`config.mk`:
```
export PLATFORM = ihp-sg13g2
export DESIGN_NAME = imem_loader
export DESIGN_NICKNAME = d
export VERILOG_FILES = /design/src/rtl/imem_loader_pkg.sv /design/src/rtl/imem_loader.sv
export SDC_FILE = /design/constraint.sdc
export NUM_CORES = 1
export LEC_CHECK = 0
export ABC_AREA = 1
export BUFFER_PORTS_ARGS = -buffer_cell sg13g2_buf_2
export CORE_UTILIZATION = 45
export DETAILED_ROUTE_END_ITERATION = 8
export HOLD_SLACK_MARGIN = 0.02
export PLACE_DENSITY = 0.72
export SKIP_LAST_GASP = 1
export SLEW_MARGIN = 20
export SYNTH_ARGS = -nofsm -noshare
export SYNTH_HDL_FRONTEND = slang
export SYNTH_SLANG_ARGS = --single-unit
```
`constraint.sdc`:
```
create_clock -name clk -period 4 [get_ports clk]
set_input_delay 1.2 -clock clk [delete_from_list [all_inputs] [get_ports clk]]
set_output_delay 1.2 -clock clk [all_outputs]
set_load 0.01 [all_outputs]
```
`src/rtl/imem_loader_pkg.sv`:
```
// Shared types and constants for the instruction-memory image loader.
// The loader FSM states and header framing constants live here.
package imem_loader_pkg;

    typedef enum logic [2:0] {
        IDLE,
        LEN,
        DATA,
        DONE,
        ERR
    } state_t;

    localparam int HDR_BYTES = 4;

    // Image length must be a whole number of 32-bit instruction words.
    localparam logic [1:0] WORD_ALIGN_MASK = 2'b00;

endpackage

```
`src/rtl/imem_loader.sv`:
```
// Streams a length-prefixed program image into instruction memory over a byte
// port and holds the CPU in reset until the whole image has been written.
module imem_loader
    import imem_loader_pkg::*;
#(
    parameter logic [31:0] BASE_ADDR = 32'h0000_0000,
    parameter int unsigned MAX_BYTES = 1000001
) (
    input  logic        clk,
    input  logic        rst_n,
    input  logic        start,
    input  logic        s_valid,
    input  logic [7:0]  s_data,
    output logic        s_ready,
    output logic        mem_we,
    output logic [31:0] mem_addr,
    output logic [7:0]  mem_wdata,
    output logic        cpu_rst_n,
    output logic        busy,
    output logic        done,
    output logic        error
);

    localparam logic [31:0] MAX_LEN = MAX_BYTES[31:0];

    state_t      state;
    state_t      state_nxt;
    logic [1:0]  hdr_cnt;
    logic [31:0] byte_cnt;
    logic [31:0] len;

    logic        xfer;
    logic        hdr_last;
    logic        data_last;
    logic [31:0] len_full;
    logic        restart;

    assign xfer      = s_valid && s_ready;
    assign hdr_last  = (hdr_cnt == 2'(HDR_BYTES - 1));
    assign data_last = (byte_cnt == len - 32'd1);
    // The final header byte is still on the bus, so the length is judged
    // from the assembled word rather than the register.
    assign len_full  = {s_data, len[23:0]};
    assign restart   = start && (state == IDLE || state == DONE || state == ERR);
    assign busy      = (state == LEN) || (state == DATA);

    always_ff @(posedge clk or negedge rst_n) begin
        if (!rst_n) begin
            state <= IDLE;
        end else begin
            state <= state_nxt;
        end
    end

    always_comb begin
        state_nxt = state;
        case (state)
            IDLE, DONE, ERR: begin
                if (start) begin
                    state_nxt = LEN;
                end
            end
            LEN: begin
                if (xfer && hdr_last) begin
                    if ((len_full > MAX_LEN) || (len_full[1:0] != WORD_ALIGN_MASK)) begin
                        state_nxt = ERR;
                    end else if (len_full == 32'd0) begin
                        state_nxt = DONE;
                    end else begin
                        state_nxt = DATA;
                    end
                end
            end
            DATA: begin
                if (xfer && data_last) begin
                    state_nxt = DONE;
                end
            end
            default: state_nxt = IDLE;
        endcase
    end

    // Status outputs are registered off the next state so they line up with
    // the edge that enters each state, including done with the final write.
    always_ff @(posedge clk or negedge rst_n) begin
        if (!rst_n) begin
            s_ready   <= 1'b0;
            done      <= 1'b0;
            error     <= 1'b0;
            cpu_rst_n <= 1'b0;
        end else begin
            s_ready   <= (state_nxt == LEN) || (state_nxt == DATA);
            done      <= (state_nxt == DONE);
            error     <= (state_nxt == ERR);
            cpu_rst_n <= (state_nxt == DONE);
        end
    end

    always_ff @(posedge clk or negedge rst_n) begin
        if (!rst_n) begin
            hdr_cnt  <= 2'd0;
            byte_cnt <= 32'd0;
            len      <= 32'd0;
        end else if (restart) begin
            hdr_cnt  <= 2'd0;
            byte_cnt <= 32'd0;
            len      <= 32'd0;
        end else if (xfer && state == LEN) begin
            case (hdr_cnt)
                2'd0:    len[7:0]   <= s_data;
                2'd1:    len[15:8]  <= s_data;
                2'd2:    len[23:16] <= s_data;
                default: len[31:24] <= s_data;
            endcase
            hdr_cnt <= hdr_cnt + 2'd1;
        end else if (xfer && state == DATA) begin
            byte_cnt <= byte_cnt + 32'd1;
        end
    end

    // Each accepted payload byte becomes a single-cycle write one edge later.
    always_ff @(posedge clk or negedge rst_n) begin
        if (!rst_n) begin
            mem_we    <= 1'b0;
            mem_addr  <= 32'd0;
            mem_wdata <= 8'd0;
        end else begin
            mem_we <= 1'b0;
            if (xfer && state == DATA) begin
                mem_we    <= 1'b1;
                mem_addr  <= BASE_ADDR + byte_cnt;
                mem_wdata <= s_data;
            end
        end
    end

endmodule

```
== After elaboration in Yosys (flattened, before gate mapping) ==
Cells that the tools add are included.
Operators by class
  $add $sub $neg: 3
  magnitude comparators: 1
  eq/ne operators: 14
  muxes and demuxes: 18
  reduce and logical (&&, ||, !) cells: 27
Operator list (count)
  $mux W32: 5
  $add A32 B1 Y32 const B: 1
  $eq A32 B32 Y1: 1
  $gt A32 B20 Y1 const B: 1
  $logic_not A32 Y1: 1
  $mux W8: 4
  $sub A32 B1 Y32 const B: 1
  $eq A3 B2 Y1 const B: 4
  $mux W3: 4
  $reduce_bool A2 Y1: 6
  $reduce_and A2 Y1: 5
  $pmux W3 S3: 1
  $eq A3 B1 Y1 const B: 2
  $eq A3 B3 Y1 const B: 2
  $logic_and A1 B1 Y1: 6
  $reduce_or A3 Y1: 2
  $logic_or A1 B1 Y1: 5
  $eq A2 B2 Y1 const B: 2
  $mux W2: 2
  $logic_not A3 Y1: 1
  $add A2 B1 Y2 const B: 1
  $eq A2 B1 Y1 const B: 1
  $logic_not A2 Y1: 1
  $mux W1: 2
  other kinds (2): 2
Word-level totals
  bits in registers: 113
  bits of input ports: 12
  output and inout port bits: 46

== Logic depth before layout (Yosys ltp) ==
Gate-level depths: netlist (run 1).
  word-level depth: 7
  gate-level depth with buffers: 25
  mapped depth without buffers: 25

== Worst setup path before layout (run 1) ==
OpenSTA, ideal clock, no wires.
  path type: input to register
  from: in s_valid
  to: reg byte_cnt[31]
  arrival: 2662 ps
  required time: 3879 ps
  path slack: 1217 ps
  stages: 13
  cells stage by stage: nand2_1 -> nand2b_1 -> inv_1 -> nand2_1 -> nor3_2 -> nand4_1 -> nor3_1 -> nand4_1 -> nor3_2 -> nand3_1 -> nand2_1 -> nand2_1 -> nor2_1
Between the ends
  cells in the longest elaborated chain, start to end: 4
  elaborated cells between the ends (all ways): 6
  classes of those cells: eq/ne: 1; reduce/logical: 5
Ends and longest elaborated chain
  from (decl): RTL line imem_loader.sv:12  | input logic s_valid,
  $logic_and A1 B1 Y1 *: RTL line imem_loader.sv:38  | assign xfer = s_valid && s_ready;
  $logic_and A1 B1 Y1, on equally long branches: RTL line imem_loader.sv:108, imem_loader.sv:116
  $ne A2 B2 Y1 (no line) / $reduce_bool A2 Y1 (equally long branches)
  $reduce_and A2 Y1 (no line) *
  to (signal assigned): RTL line imem_loader.sv:117  | byte_cnt <= byte_cnt + 32'd1;
  to (decl): RTL line imem_loader.sv:29  | logic [31:0] byte_cnt;
Every way passes the cells marked *; elsewhere a longest branch is shown, timed or not.
A chain may end at the register's enable or synchronous reset.

== Worst setup path in the final report (run 1) ==
Same ends and word-level chain as after synthesis.

==> results of run 1 <==
tightest hold or removal path: stages, from the launching register on:
cell	delay (ns)
dfrbpq_1	0.18
nand2_1	0.04
o21ai_1	0.04
per-layer routing:
| layer | share of wire [%] | vias to the layer above |
|---|---|---|
| Metal1 | - | 2519 |
| Metal5 | 0 | - |
| Metal4 | 2.3 | 0 |
| Metal3 | 42 | 97 |
| Metal2 | 56 | 2116 |
cells by family (layout without fill, tap and decap cells):
kind of cell | Yosys count | in the layout | share of synthesized area (%)
flip-flops | 112 | 112 | 53.2
AO/OA/AOI/OAI | 78 | 78 | 6.97
buffers and inverters | 108 | 204 | 6.21
multiplexers | 11 | 11 | 1.95
AND/OR/NAND/NOR | 365 | 365 | 28.8
XOR/XNOR | 20 | 20 | 2.82
Yosys cell counts:
library cell and n:
nor3_2 6, mux2_2 1, inv_1 87, nor4_1 5
o21ai_1 66, nand2_2 5, and3_1 1, inv_2 2
nor2b_1 5, nand2_1 160, xor2_1 3, nand2b_1 2
nor2_1 87, nand4_1 17, dfrbpq_1 112, nor3_1 43
mux2_1 10, buf_1 17, nand3_1 29, nand2b_2 1
xnor2_1 17, a21o_1 3, nor2_2 4, a21oi_1 9
buf_4 2
state kept, by name (all words and copies together) (netlist names), 2 cells and up:
name	flops
byte_cnt	32
hdr_cnt	2
len	32
mem_addr	32
mem_wdata	8
state	2
final cells by class:
class | count | area share [%]
flip-flops and latches | 112 | 46.8
clock buffers | 17 | 6.39
multi-input cells | 474 | 35.7
inverters | 89 | 4.16
repair buffers | 98 | 6.95
power by group through the flow:
stage	sequential, mW	combinational [mW]	clock, mW
after detailed placement	1.84	0.569	0
after global placement	1.84	0.549	0
final	1.83	0.578	0.903
after CTS	1.83	0.576	0.915
after floorplan	1.82	0.434	0
after global routing	1.84	0.649	0.954
worst paths after layout:
kind	from	endpoint	slack (ns)	cells past startpoint
min reg2reg	mem_addr[18]	mem_addr[18]	0.29	2
max	s_valid	byte_cnt[31]	0.94	14
max in group asynchronous	rst_n	len[25]	2.03	4
min in group asynchronous	rst_n	byte_cnt[24]	1.15	1
min	mem_addr[18]	mem_addr[18]	0.29	2
max reg2reg	len[1]	s_ready	0.98	19
metrics by stage:
| step | utilization, % | hold WS, ns | cell area, um2 | cells | worst slack [ns] |
|---|---|---|---|---|---|
| after global routing | 52.8 | 0.307 | 11700 | 790 | 0.562 |
| after detailed placement | 49.4 | 0.282 | 11000 | 773 | 0.633 |
| after CTS | 52.8 | 0.292 | 11700 | 790 | 0.956 |
| after floorplan | - | 0.285 | 10300 | 694 | 1.22 |
| final | 52.8 | 0.288 | 11700 | 790 | 0.942 |
| after global placement | 49.4 | 0.276 | 11000 | 773 | 0.747 |
==> results.txt, run 1 <==
dfrbpq_1 takes more of the synthesized area than any other cell. For this design the ratio of total power to cell area is 283 nW/um2. Counting along the longest clock path gives a buffer depth of 2. Of the total power, the share spent switching nets is 22.6%.

The total count of max-transition violations in the final report came out at 0. The net count of the finished layout is 804. The floorplan step set the die width to 186 um.

Hold repair after CTS inserted 0 buffers. The logs give 86.0% for the worst-case headroom to the max-slew limit and 0 for the number of remaining DRC errors. The cell count after synthesis came out at 694.

Detailed routing inserted a total of 4732 vias. The placed wire-length estimate after detailed placement came out at 14600 um. Entering global routing, the biggest net connects 17 pins. Cell internal power was estimated by the tool at 2.56 mW. In this run, post-CTS repair resized a total of 0 instances. The kind of critical path is input pin to flop. STA classifies the critical path endpoint as a flop. TritonCTS created 17 clock buffers. After filler insertion, the fill cell instance count of the layout stands at 1265. The final reports fail on max-fanout violations. The logs give 0 for the tapcell count and 4814 for the via count of the first global-routing pass.

Critical path's largest stage delay: 0.26 ns. The synthesized cell area was 10300 um2. The library cells used most frequently in the layout, excluding fill and tap cells, are 160 x nand2_1, 112 x dfrbpq_1, 87 x inv_1, 87 x nor2_1, 66 x o21ai_1.

Ranked by total cell area, the synthesized netlist is headed by dfrbpq_1 53%, nand2_1 11%, nor2_1 6.1%. The average instance in the mapped netlist occupies 14.9 um2. The tools report the antenna violation net count after detailed routing as 0. For the max-fanout violation count, the log shows 1. The run gives 0 as the number of failing hold endpoints at the final stage. The tools report the combined area of the multi-input logic cells as 4180 um2. The run gives 18400 um as the sum of routed wire length over all layers. Setup repair after global routing left no endpoint under its margin. Once the floorplan was initialized, standard cells occupied 46.4% of the core. The data arrival time at the worst-slack endpoint is 3.24 ns, and the CTS clock-pin slew for the worst setup and hold paths is 0.03 ns.

Critical path buffer and inverter count: 2. For the area of the placeable core, the log shows 22200 um2. The warning count from the yosys run was 1; the full die area was 34700 um2.

The tools report the share of total power in combinational logic as 17.4%. The part of the total power dissipated in sequential elements was 55.3%. The wire length per cell works out to 23.2 um. The initial antenna violation count was 0.

In this run the vertical extent of the chip is 186 um. Count of different cell masters after synthesis: 25. Summing the sequential cell areas from Yosys gives 53.2% of the chip area. Leakage power of the design: 714 nW. Once the clock tree was built, the setup fixing pass inserted 0 buffers. Total nets after synthesis: 706. For the clock group share of total power, the log shows 27.3%.

Along the worst path, the maximum fanout reaches 6. The first TritonRoute pass finished after 4 iterations. The sequential standard cell area was 5490 um2. The flow ran to the end, but the final reports show violations.

After routing, the total negative slack on setup checks comes to 0 ns. The clock drives 112 sinks. The number of maximum-capacitance violations was 0; the share of layout cells above drive strength 1 was 11.8%. Among all stages on the critical path, the largest delay is contributed by nand4_1. The tools report the first-pass GRT wire length as 30200 um. The post-synthesis sequential element count is 112, and the weighted congestion at the end of routability-driven global placement is 0.480.

On the critical path the largest part of the delay comes from simple AND/OR/NAND/NOR gates. The layer flagged by global routing as most heavily used is Metal2. 58 I/O pins were placed. After detailed routing, the number of vias per cell comes to 5.99. The setup-violating endpoint count in the final report was 0; the number of levels in the clock H-tree was 4. Clock network latency to the later pin of the worst-skew pair: 0.30 ns. The signal on the critical path passes through buf_2 -> nand2_1 -> nand2b_1 -> inv_1 -> nand2_1 -> nor3_2 -> nand4_1 -> nor3_1 -> nand4_1 -> nor3_2 -> nand3_1 -> nand2_1 -> nand2_1 -> nor2_1. Derived from the worst setup path, the maximum achievable clock frequency is 327 MHz.

The Metal2 global-route usage is 19.4%. The cell at the root of the clock tree was buf_8. After global routing the overflow that remains totals 0. In this design, the critical path's most frequently occurring cell is nand2_1. The floorplan has 39 rows. The first routing iteration left 207 violations. Compared with the post-synthesis result, the final layout area differs by 13.7%.

Worst setup skew after layout: 0.00459 ns. The type of the most critical hold path is flop to flop. Leaving out fill and tap cells, the most frequent cell in the layout is nand2_1. The minimum period implied by the final worst setup slack is 3.06 ns. The worst setup path is launched from an input pin.

The share of Yosys cell area claimed by the top area cell type was 53.2%. The maximum vdd drop is 4.35 mV, and the amount of wire on Metal4 after detailed routing is 420 um. For the worst setup path, the data required time is 4.18 ns. The number of antenna diodes in the final layout is 0.

TritonCTS built the clock tree. The total track usage was 7.48%. In the global route stage, Metal3 resource usage came out at 11.3%. The sum of routed wire segments on Metal2 came out at 10300 um. The overall power consumption was 3.31 mW. For the pin with the worst max-slew slack, the measured transition is 0.351 ns. The global-route track usage on Metal4 is 0.0515%, and the switching power total is 747 uW. The port buffer count was 57; the total length of routed Metal3 wires was 7640 um. In the finished design, the share of the clock period the worst path needs comes to 76.5%.
Note: power is estimated with default switching activity, not from simulation.
==> run 2: changes to the inputs <==
--- a/config.mk
+++ b/config.mk
@@ -5,12 +5,12 @@
 export SDC_FILE = /design/constraint.sdc
 export NUM_CORES = 1
 export LEC_CHECK = 0
-export ABC_AREA = 1
+export ABC_AREA = 0
 export BUFFER_PORTS_ARGS = -buffer_cell sg13g2_buf_2
 export CORE_UTILIZATION = 45
 export DETAILED_ROUTE_END_ITERATION = 8
 export HOLD_SLACK_MARGIN = 0.02
-export PLACE_DENSITY = 0.72
+export PLACE_DENSITY = 0.74
 export SKIP_LAST_GASP = 1
 export SLEW_MARGIN = 20
 export SYNTH_ARGS = -nofsm -noshare
==> constraint.sdc (replaced) <==
create_clock -name clk -period 2.75 [get_ports clk]
set_input_delay 0.825 -clock clk [delete_from_list [all_inputs] [get_ports clk]]
set_output_delay 0.825 -clock clk [all_outputs]
set_load 0.01 [all_outputs]
==> results.txt, run 2 <==
At the worst endpoint, the required time is 2.93 ns. Predominant post-synthesis flop cell: dfrbpq_1. For the switching power total, the log shows 1.19 mW. After detailed routing, the number of remaining DRC violations is 0.

The reg-to-reg critical path endpoint was done. The tools report the number of failing hold endpoints at the final stage as 0. Setup repair after global routing left no endpoint under its margin.

Once detail routing completed, the nets flagged for antenna violations numbered 0. The die is 192 um tall. In the global route stage, overall resource usage came out at 7.27%. Synthesis produced a netlist whose cell count is 640. Routability-driven placement finished with a final weighted congestion of 0.506. The share of total power in combinational logic was 20.4%; the share of layout cells above drive strength 1 was 12.4%.

The largest net degree at the start of global routing came out at 17. Yosys attributes the largest share of cell area to dfrbpq_1 50%, mux2_1 6.9%, nand2_1 5.7%. For this block, wires on Metal2 add up to 10200 um. For the worst flop-to-flop path, the logic depth is 8. The tightest min-delay check is of the flop to flop type.

The final global-route overflow total was 0; the mean number of vias per cell was 6.47. The run gives 0 as the initial antenna violation count. The routed design could run at a clock period as short as 2.28 ns. Buffer depth of the longest clock path: 2. The slowest cell on the critical path was or4_1.

In this run the tightest slew margin relative to its limit is 85.0%. The initial core utilization was 45.7%. Sum of routed wire length over all layers: 19700 um.

Post-CTS timing repair inserted 0 buffers for setup. Adding up every negative setup slack in the final design gives 0 ns. Detailed routing placed a total of 8830 um of wire on Metal3. The total nets after synthesis is 652, and the amount of wire on Metal4 after detailed routing is 654 um. At the worst endpoint, the arrival time is 2.46 ns. For this run, the top clock speed supported by timing is 438 MHz. The clock network burns 26.0% of the power.

For the number of levels in the clock H-tree, the log shows 4. In this run, flip-flops and latches consume 53.7% of the power. Between clock sinks in the finished design, the worst skew comes to 0.00403 ns. The clock network latency to the later pin of the worst-skew pair is 0.30 ns. The largest registers in the layout are byte_cnt x32, len x32, mem_addr x32.

The chip width works out to 192 um. The number of placement rows was 41; the critical path buffer and inverter count was 1. In this run the most critical hold path is launched from mem_addr[0].

STA classifies the critical path startpoint as an input pin. The synthesized netlist contains 36 unique library cells. The flow ran to the end, but the final reports show violations.

The CTS clock-pin slew for the worst setup and hold paths works out to 0.03 ns. The tools report the capturing element type of the critical path as a flop. The total count of max-transition violations in the final report is 0, and the via count of the first global-routing pass is 4632.

Traced cell by cell, the critical path runs through buf_2 -> nand2_1 -> or4_1 -> nor4_2 -> and4_1 -> nand4_1 -> nor4_1 -> xnor2_1 -> nor2_1. The first TritonRoute pass finished after 4 iterations. The overall power consumption is 5.05 mW, and the mean area per synthesized cell is 17.3 um2. The critical path's largest stage delay is 0.30 ns. The most common cell after layout, fill and taps aside is dfrbpq_1.

The filler cells instantiated in the layout total 1371. The maximum fanout count along the critical path was 5; the setup-violating endpoint count in the final report was 0. For the warning count from the yosys run, the log shows 1. The hold path depth is 2.

Tap insertion was completed with 0 tapcells. The worst register-to-register path begins at len[8]. The port buffer count works out to 57.

From synthesis to final layout, the design area changed by 9.09%. TritonCTS built the clock tree. Cell internal power was estimated by the tool at 3.86 mW. The commonest cells after synthesis are 112 x dfrbpq_1, 87 x nand2_1, 47 x nor2_1. Wire length per cell: 28.0 um. After floorplanning, the core was sized to cover 24300 um2. At the pin with the least slew margin, the transition time is 0.376 ns.

For this run, the post-layout net count is 718. The post-synthesis sequential element count works out to 112. The worst hold path terminates at mem_addr[0]. The run gives 0 as the number of buffers inserted for hold repair after clock tree synthesis. The cell sitting at the root of the clock tree is a buf_8. Switching fraction of total power: 23.6%. The first global-routing pass estimated 30900 um of wire. For this design the static power due to leakage is 825 nW.

The run gives 0 as the number of maximum-capacitance violations. The cell area that synthesis handed to floorplanning was 11100 um2. The kind of critical path was input pin to flop. Measured on the finished design, the core utilization comes to 49.8%.

Across all register-to-register paths, the minimum setup slack is 0.74 ns. The maximum vdd drop is 5.48 mV, and the share of the cycle needed by the critical path after routing is 83.0%. On the critical path the largest part of the delay comes from simple AND/OR/NAND/NOR gates.

For the full die area, the log shows 36800 um2. The synthesized design devotes to its leading area cell type 49.5% of total area. The post-synthesis sequential area ratio is 49.5%. Once the clock tree was built, the resizer swapped 0 gates to a different size. The number of placed I/O pins was 58.

The tools report the max-fanout violation count as 1. For the TritonCTS buffer count, the log shows 17. The number of vias in the routed layout was 4557; the antenna diode count was 0.

The top cell types in the final layout, fill and taps aside, are 112 x dfrbpq_1, 87 x nand2_1, 58 x buf_2. CTS saw 112 sinks. The power per cell area was 418 nW/um2; the placed wire-length estimate after detailed placement was 15400 um. The checks that failed: max-fanout violations. Of all cell types, the one taking the most synthesized area is dfrbpq_1. The initial DRC count was 264. By instance count, the leading cell after synthesis is dfrbpq_1.
[run 2: changes by cell type in the layout (fill, tap and decap cells not counted), sizes merged, moves of 11 or more]
cell | previous run | this run
o21ai | 66 | 22
xnor2 | 17 | 36
xor2 | 3 | 23
nor2 | 91 | 47
inv | 89 | 23
nor3 | 49 | 20
nor4 | 5 | 21
mux2 | 11 | 44
a21oi | 9 | 41
nand3 | 29 | 14
and2 | 0 | 11
nand2 | 165 | 87
[run 2: layer usage]
metal | vias up | track usage (%) | part of all wire, %
Metal5 | - | 0 | 0
Metal4 | 0 | 0.242 | 3.3
Metal3 | 127 | 11.9 | 45
Metal2 | 2052 | 17.6 | 52
Metal1 | 2378 | - | -
[run 2: power by group through the flow]
stage	sequential [mW]	clock [mW]	combinational [mW]
after floorplan	2.65	0	0.913
after global placement	2.72	0	0.983
after detailed placement	2.73	0	1.02
after CTS	2.71	1.34	1.03
after global routing	2.74	1.39	1.14
final	2.71	1.31	1.03
[run 2: stage by stage]
stage | hold slack, ns | instances | setup slack (ns) | cell area, um2
finish | 0.308 | 704 | 0.468 | 12100
global route | 0.325 | 704 | 0.382 | 12100
CTS | 0.314 | 704 | 0.495 | 12100
detailed placement | 0.301 | 687 | 0.180 | 11300
global placement | 0.299 | 687 | 0.238 | 11300
floorplan | 0.286 | 640 | 0.533 | 11100
[run 2: cell type report]
type | instances | area (um2) | area share, %
flip-flops and latches | 112 | 5490 | 45.4
multi-input cells | 449 | 4870 | 40.3
inverters | 23 | 125 | 1.04
repair buffers | 103 | 853 | 7.06
clock buffers | 17 | 749 | 6.20
[run 2: cell families after synthesis]
kind of cell / synth area share (%)
AND/OR/NAND/NOR: 23.1
multiplexers: 7.24
AO/OA/AOI/OAI: 5.93
XOR/XNOR: 7.73
flip-flops: 49.5
buffers and inverters: 6.50
[run 2: worst min-delay path: stages, from the launching register on]
cell	delay, ns
dfrbpq_1	0.18
inv_1	0.03
o21ai_1	0.06
[run 2: how the worst max path moves through the flow]
stage / from / end / slack [ns] / cells past startpoint
2_1_floorplan: s_valid / byte_cnt[31] / 0.53 / 10
3_3_place_gp: s_valid / byte_cnt[31] / 0.24 / 9
3_5_place_dp: s_valid / byte_cnt[31] / 0.18 / 9
4_1_cts: s_valid / byte_cnt[31] / 0.50 / 9
5_1_grt: s_valid / byte_cnt[31] / 0.38 / 9
6_report: s_valid / byte_cnt[31] / 0.47 / 9
==> run 3: changes to the inputs <==
--- a/config.mk
+++ b/config.mk
@@ -5,12 +5,12 @@
 export SDC_FILE = /design/constraint.sdc
 export NUM_CORES = 1
 export LEC_CHECK = 0
-export ABC_AREA = 0
+export ABC_AREA = 1
 export BUFFER_PORTS_ARGS = -buffer_cell sg13g2_buf_2
 export CORE_UTILIZATION = 45
 export DETAILED_ROUTE_END_ITERATION = 8
 export HOLD_SLACK_MARGIN = 0.02
-export PLACE_DENSITY = 0.74
+export PLACE_DENSITY = 0.72
 export SKIP_LAST_GASP = 1
 export SLEW_MARGIN = 20
 export SYNTH_ARGS = -nofsm -noshare
==> constraint.sdc (replaced) <==
create_clock -name clk -period 2.2 [get_ports clk]
set_input_delay 0.66 -clock clk [delete_from_list [all_inputs] [get_ports clk]]
set_output_delay 0.66 -clock clk [all_outputs]
set_load 0.01 [all_outputs]
==> results.txt, run 3 (synthesized netlist as in run 1, its figures left out) <==
The run finished, with violations left. The final reports fail on max-fanout violations, negative setup slack. Routability-driven placement finished with a final weighted congestion of 0.487. Setup total negative slack on the finished layout was measured at -0.875 ns. In this run, the number of DRC markers left after iteration 0 of detailed routing was 274. The detail route stage leaves a number of antenna-violating nets equal to 0. Wires add up to 19400 um. The TritonCTS buffer count is 17. The placed instance area is 11600 um2, and the full die area is 34700 um2. Maximum fanout count along the critical path: 3. The initial antenna violation count was 0. The share of layout cells above drive strength 1 is 15.2%, and the number of maximum-capacitance violations is 0. STA classifies the critical path startpoint as a flop. The most common cell after layout, fill and taps aside was nand2_1.

The CTS clock-pin slew for the worst setup and hold paths is 0.03 ns, and the number of failing hold endpoints at the final stage is 0. Wire length per cell: 21.4 um. Number of vias in the routed layout: 5109.

The library cells used most frequently in the layout, excluding fill and tap cells, are 156 x nand2_1, 144 x buf_1, 109 x dfrbpq_1. Combinational cells account for 19.0% of the total power. VDD sags by at most 5.72 mV. The core region is 22200 um2.

The max-fanout violation count is 1. The hold path depth came out at 2. Using the TritonRoute via totals, the vias-per-cell ratio works out to 5.63.

The worst setup path is captured at a flop. The final standard cell utilization of the core is 57.4%, and the total count of max-transition violations in the final report is 0. Setup repair after global routing could not meet its margin everywhere. The floorplan step set the die width to 186 um. The logs give 31400 um for the first-pass GRT wire length and 46.4% for the initial core utilization. Buffers inserted to repair hold after CTS numbered 0. The worst setup skew after layout is 0.0243 ns.

The type of the most critical hold path was flop to flop. For this design, the sink count on the clock tree is 112. The floorplan has 39 rows. In this run the tool buffered the top-level ports with 57 buffer cells. In this run the clock root is driven by a buf_8. The layout overhead on the synthesized area was 23.7%. The kind of critical path was flop to flop.

0 antenna diodes ended up in the layout. The switching fraction of total power was 22.9%; the switching power total was 1.43 mW. Logic depth of the worst register-to-register path: 21. Timing would allow up to 415 MHz. Minimum setup slack in the final design: -0.209 ns. The flow inserted 0 tap cells. The worst hold-check slack is 0.286 ns, and the internal power consumption is 4.82 mW. The worst path needs 2.41 ns of the cycle, external delays included. In the routed design, unresolved DRC markers number 0. The finished cells cover 12800 um2. 58 I/O pins were placed.

The largest registers in the layout are byte_cnt x32, len x32, mem_addr x32. The run gives 27.9% as the clock group share of total power. The capture endpoint of the worst hold path is mem_addr[8]. For this design the ratio of total power to cell area is 490 nW/um2. The part of the total power dissipated in sequential elements is 53.0%, and the slew of the pin with the lowest slew margin is 0.295 ns.

The first detailed-routing pass took 5 iterations. The leakage power of the design is 659 nW, and the overall power consumption is 6.25 mW. The worst hold path begins at mem_addr[8]. The run gives -0.21 ns as the internal reg-to-reg setup slack. The worst pin sits at a relative slew slack of 88.3%. STA puts the critical path data required time at 2.38 ns.

The largest net degree at the start of global routing was 17. In this run the critical register-to-register path is captured at s_ready. For this run, the post-layout net count is 907. TritonCTS built the clock tree. CTS built an H-tree with a depth of 4. The buffer depth of the longest clock path was 2. Global routing finished with a remaining overflow of 0. The run gives 5122 as the via count of the first global-routing pass. Measured along the y axis, the die boundary spans 186 um. For the worst setup path, the data arrival time is 2.58 ns.

The critical register-to-register path startpoint is len[1]. Detailed placement ended at an HPWL of 15200 um. The share of the cycle needed by the critical path after routing works out to 109%.

Setup violations remaining at the end of the flow were counted as 6. Global routing consumed, over all layers together, 7.74% of the routing resources. At the later pin of the worst-skew pair, clock insertion delay measures 0.31 ns.
-- run 3: cell types whose count changed in the layout (fill, tap and decap cells not counted), moves of 30 or more --
| cell | change |
|---|---|
| a21oi_1 | -32 |
| inv_1 | +60 |
| o21ai_1 | +44 |
| buf_1 | +99 |
| nand2_1 | +69 |
| mux2_1 | -32 |
| nor2_1 | +30 |
-- run 3: metal layers --
metal | GRT usage, % | routed length, um | share of wire [%]
Metal4 | 0.129 | 545 | 2.8
Metal2 | 19.9 | 10900 | 56
Metal5 | 0 | 0 | 0
Metal3 | 11.8 | 7930 | 41
-- run 3: metrics by stage --
stage / worst slack, ns / instances
floorplan: -0.130 / 694
global placement: -0.331 / 857
detailed placement: -0.415 / 857
CTS: -0.169 / 902
global route: -0.517 / 908
finish: -0.209 / 908
-- run 3: repair_timing --
action / 4_1_cts / 5_1_grt
gates resized for setup: 8 / 26
endpoints found under the setup margin: 9 / 13
cloned: 0 / 0
pin swaps: 5 / 8
setup buffers: 13 / 6
hold endpoints to repair: 0 / 0
-- run 3: worst max-delay path by stage --
stage / start / to / slack [ns] / depth (start not counted)
finish: len[1] / s_ready / -0.21 / 21
global route: len[1] / s_ready / -0.52 / 21
CTS: len[1] / s_ready / -0.17 / 21
detailed placement: s_valid / s_ready / -0.42 / 24
global placement: s_valid / s_ready / -0.33 / 24
floorplan: len[1] / s_ready / -0.13 / 21
-- run 3: layout make-up --
| class | count | area, um2 |
|---|---|---|
| fillers | 1225 | 9460 |
| flip-flops and latches | 112 | 5490 |
| multi-input cells | 474 | 4300 |
| repair buffers | 201 | 1610 |
| clock buffers | 32 | 858 |
| inverters | 89 | 495 |
-- run 3: worst max-delay path, stage by stage (launching register included) --
cell and delay, ns:
dfrbpq_2 0.19, nor2_2 0.09, nand2_2 0.07, nor3_2 0.09, nand4_1 0.15, nor3_2 0.14, nand4_1 0.17, nor3_2 0.14
nand3_1 0.11, buf_4 0.10, nor3_2 0.09, nand4_1 0.11, buf_2 0.11, nor2_2 0.06, nand3_1 0.14, nand2_1 0.09
nand2_1 0.07, nand2_1 0.05, nand3_1 0.16, nand2_2 0.07, nand2_2 0.05, nand2_2 0.03
-- run 3: power by group through the flow --
stage / registers [mW] / clock network [mW] / logic, mW
2_1_floorplan: 3.31 / 0 / 0.790
3_3_place_gp: 3.32 / 0 / 1.11
3_5_place_dp: 3.33 / 0 / 1.15
4_1_cts: 3.31 / 1.78 / 1.17
5_1_grt: 3.34 / 1.86 / 1.34
6_report: 3.31 / 1.74 / 1.19
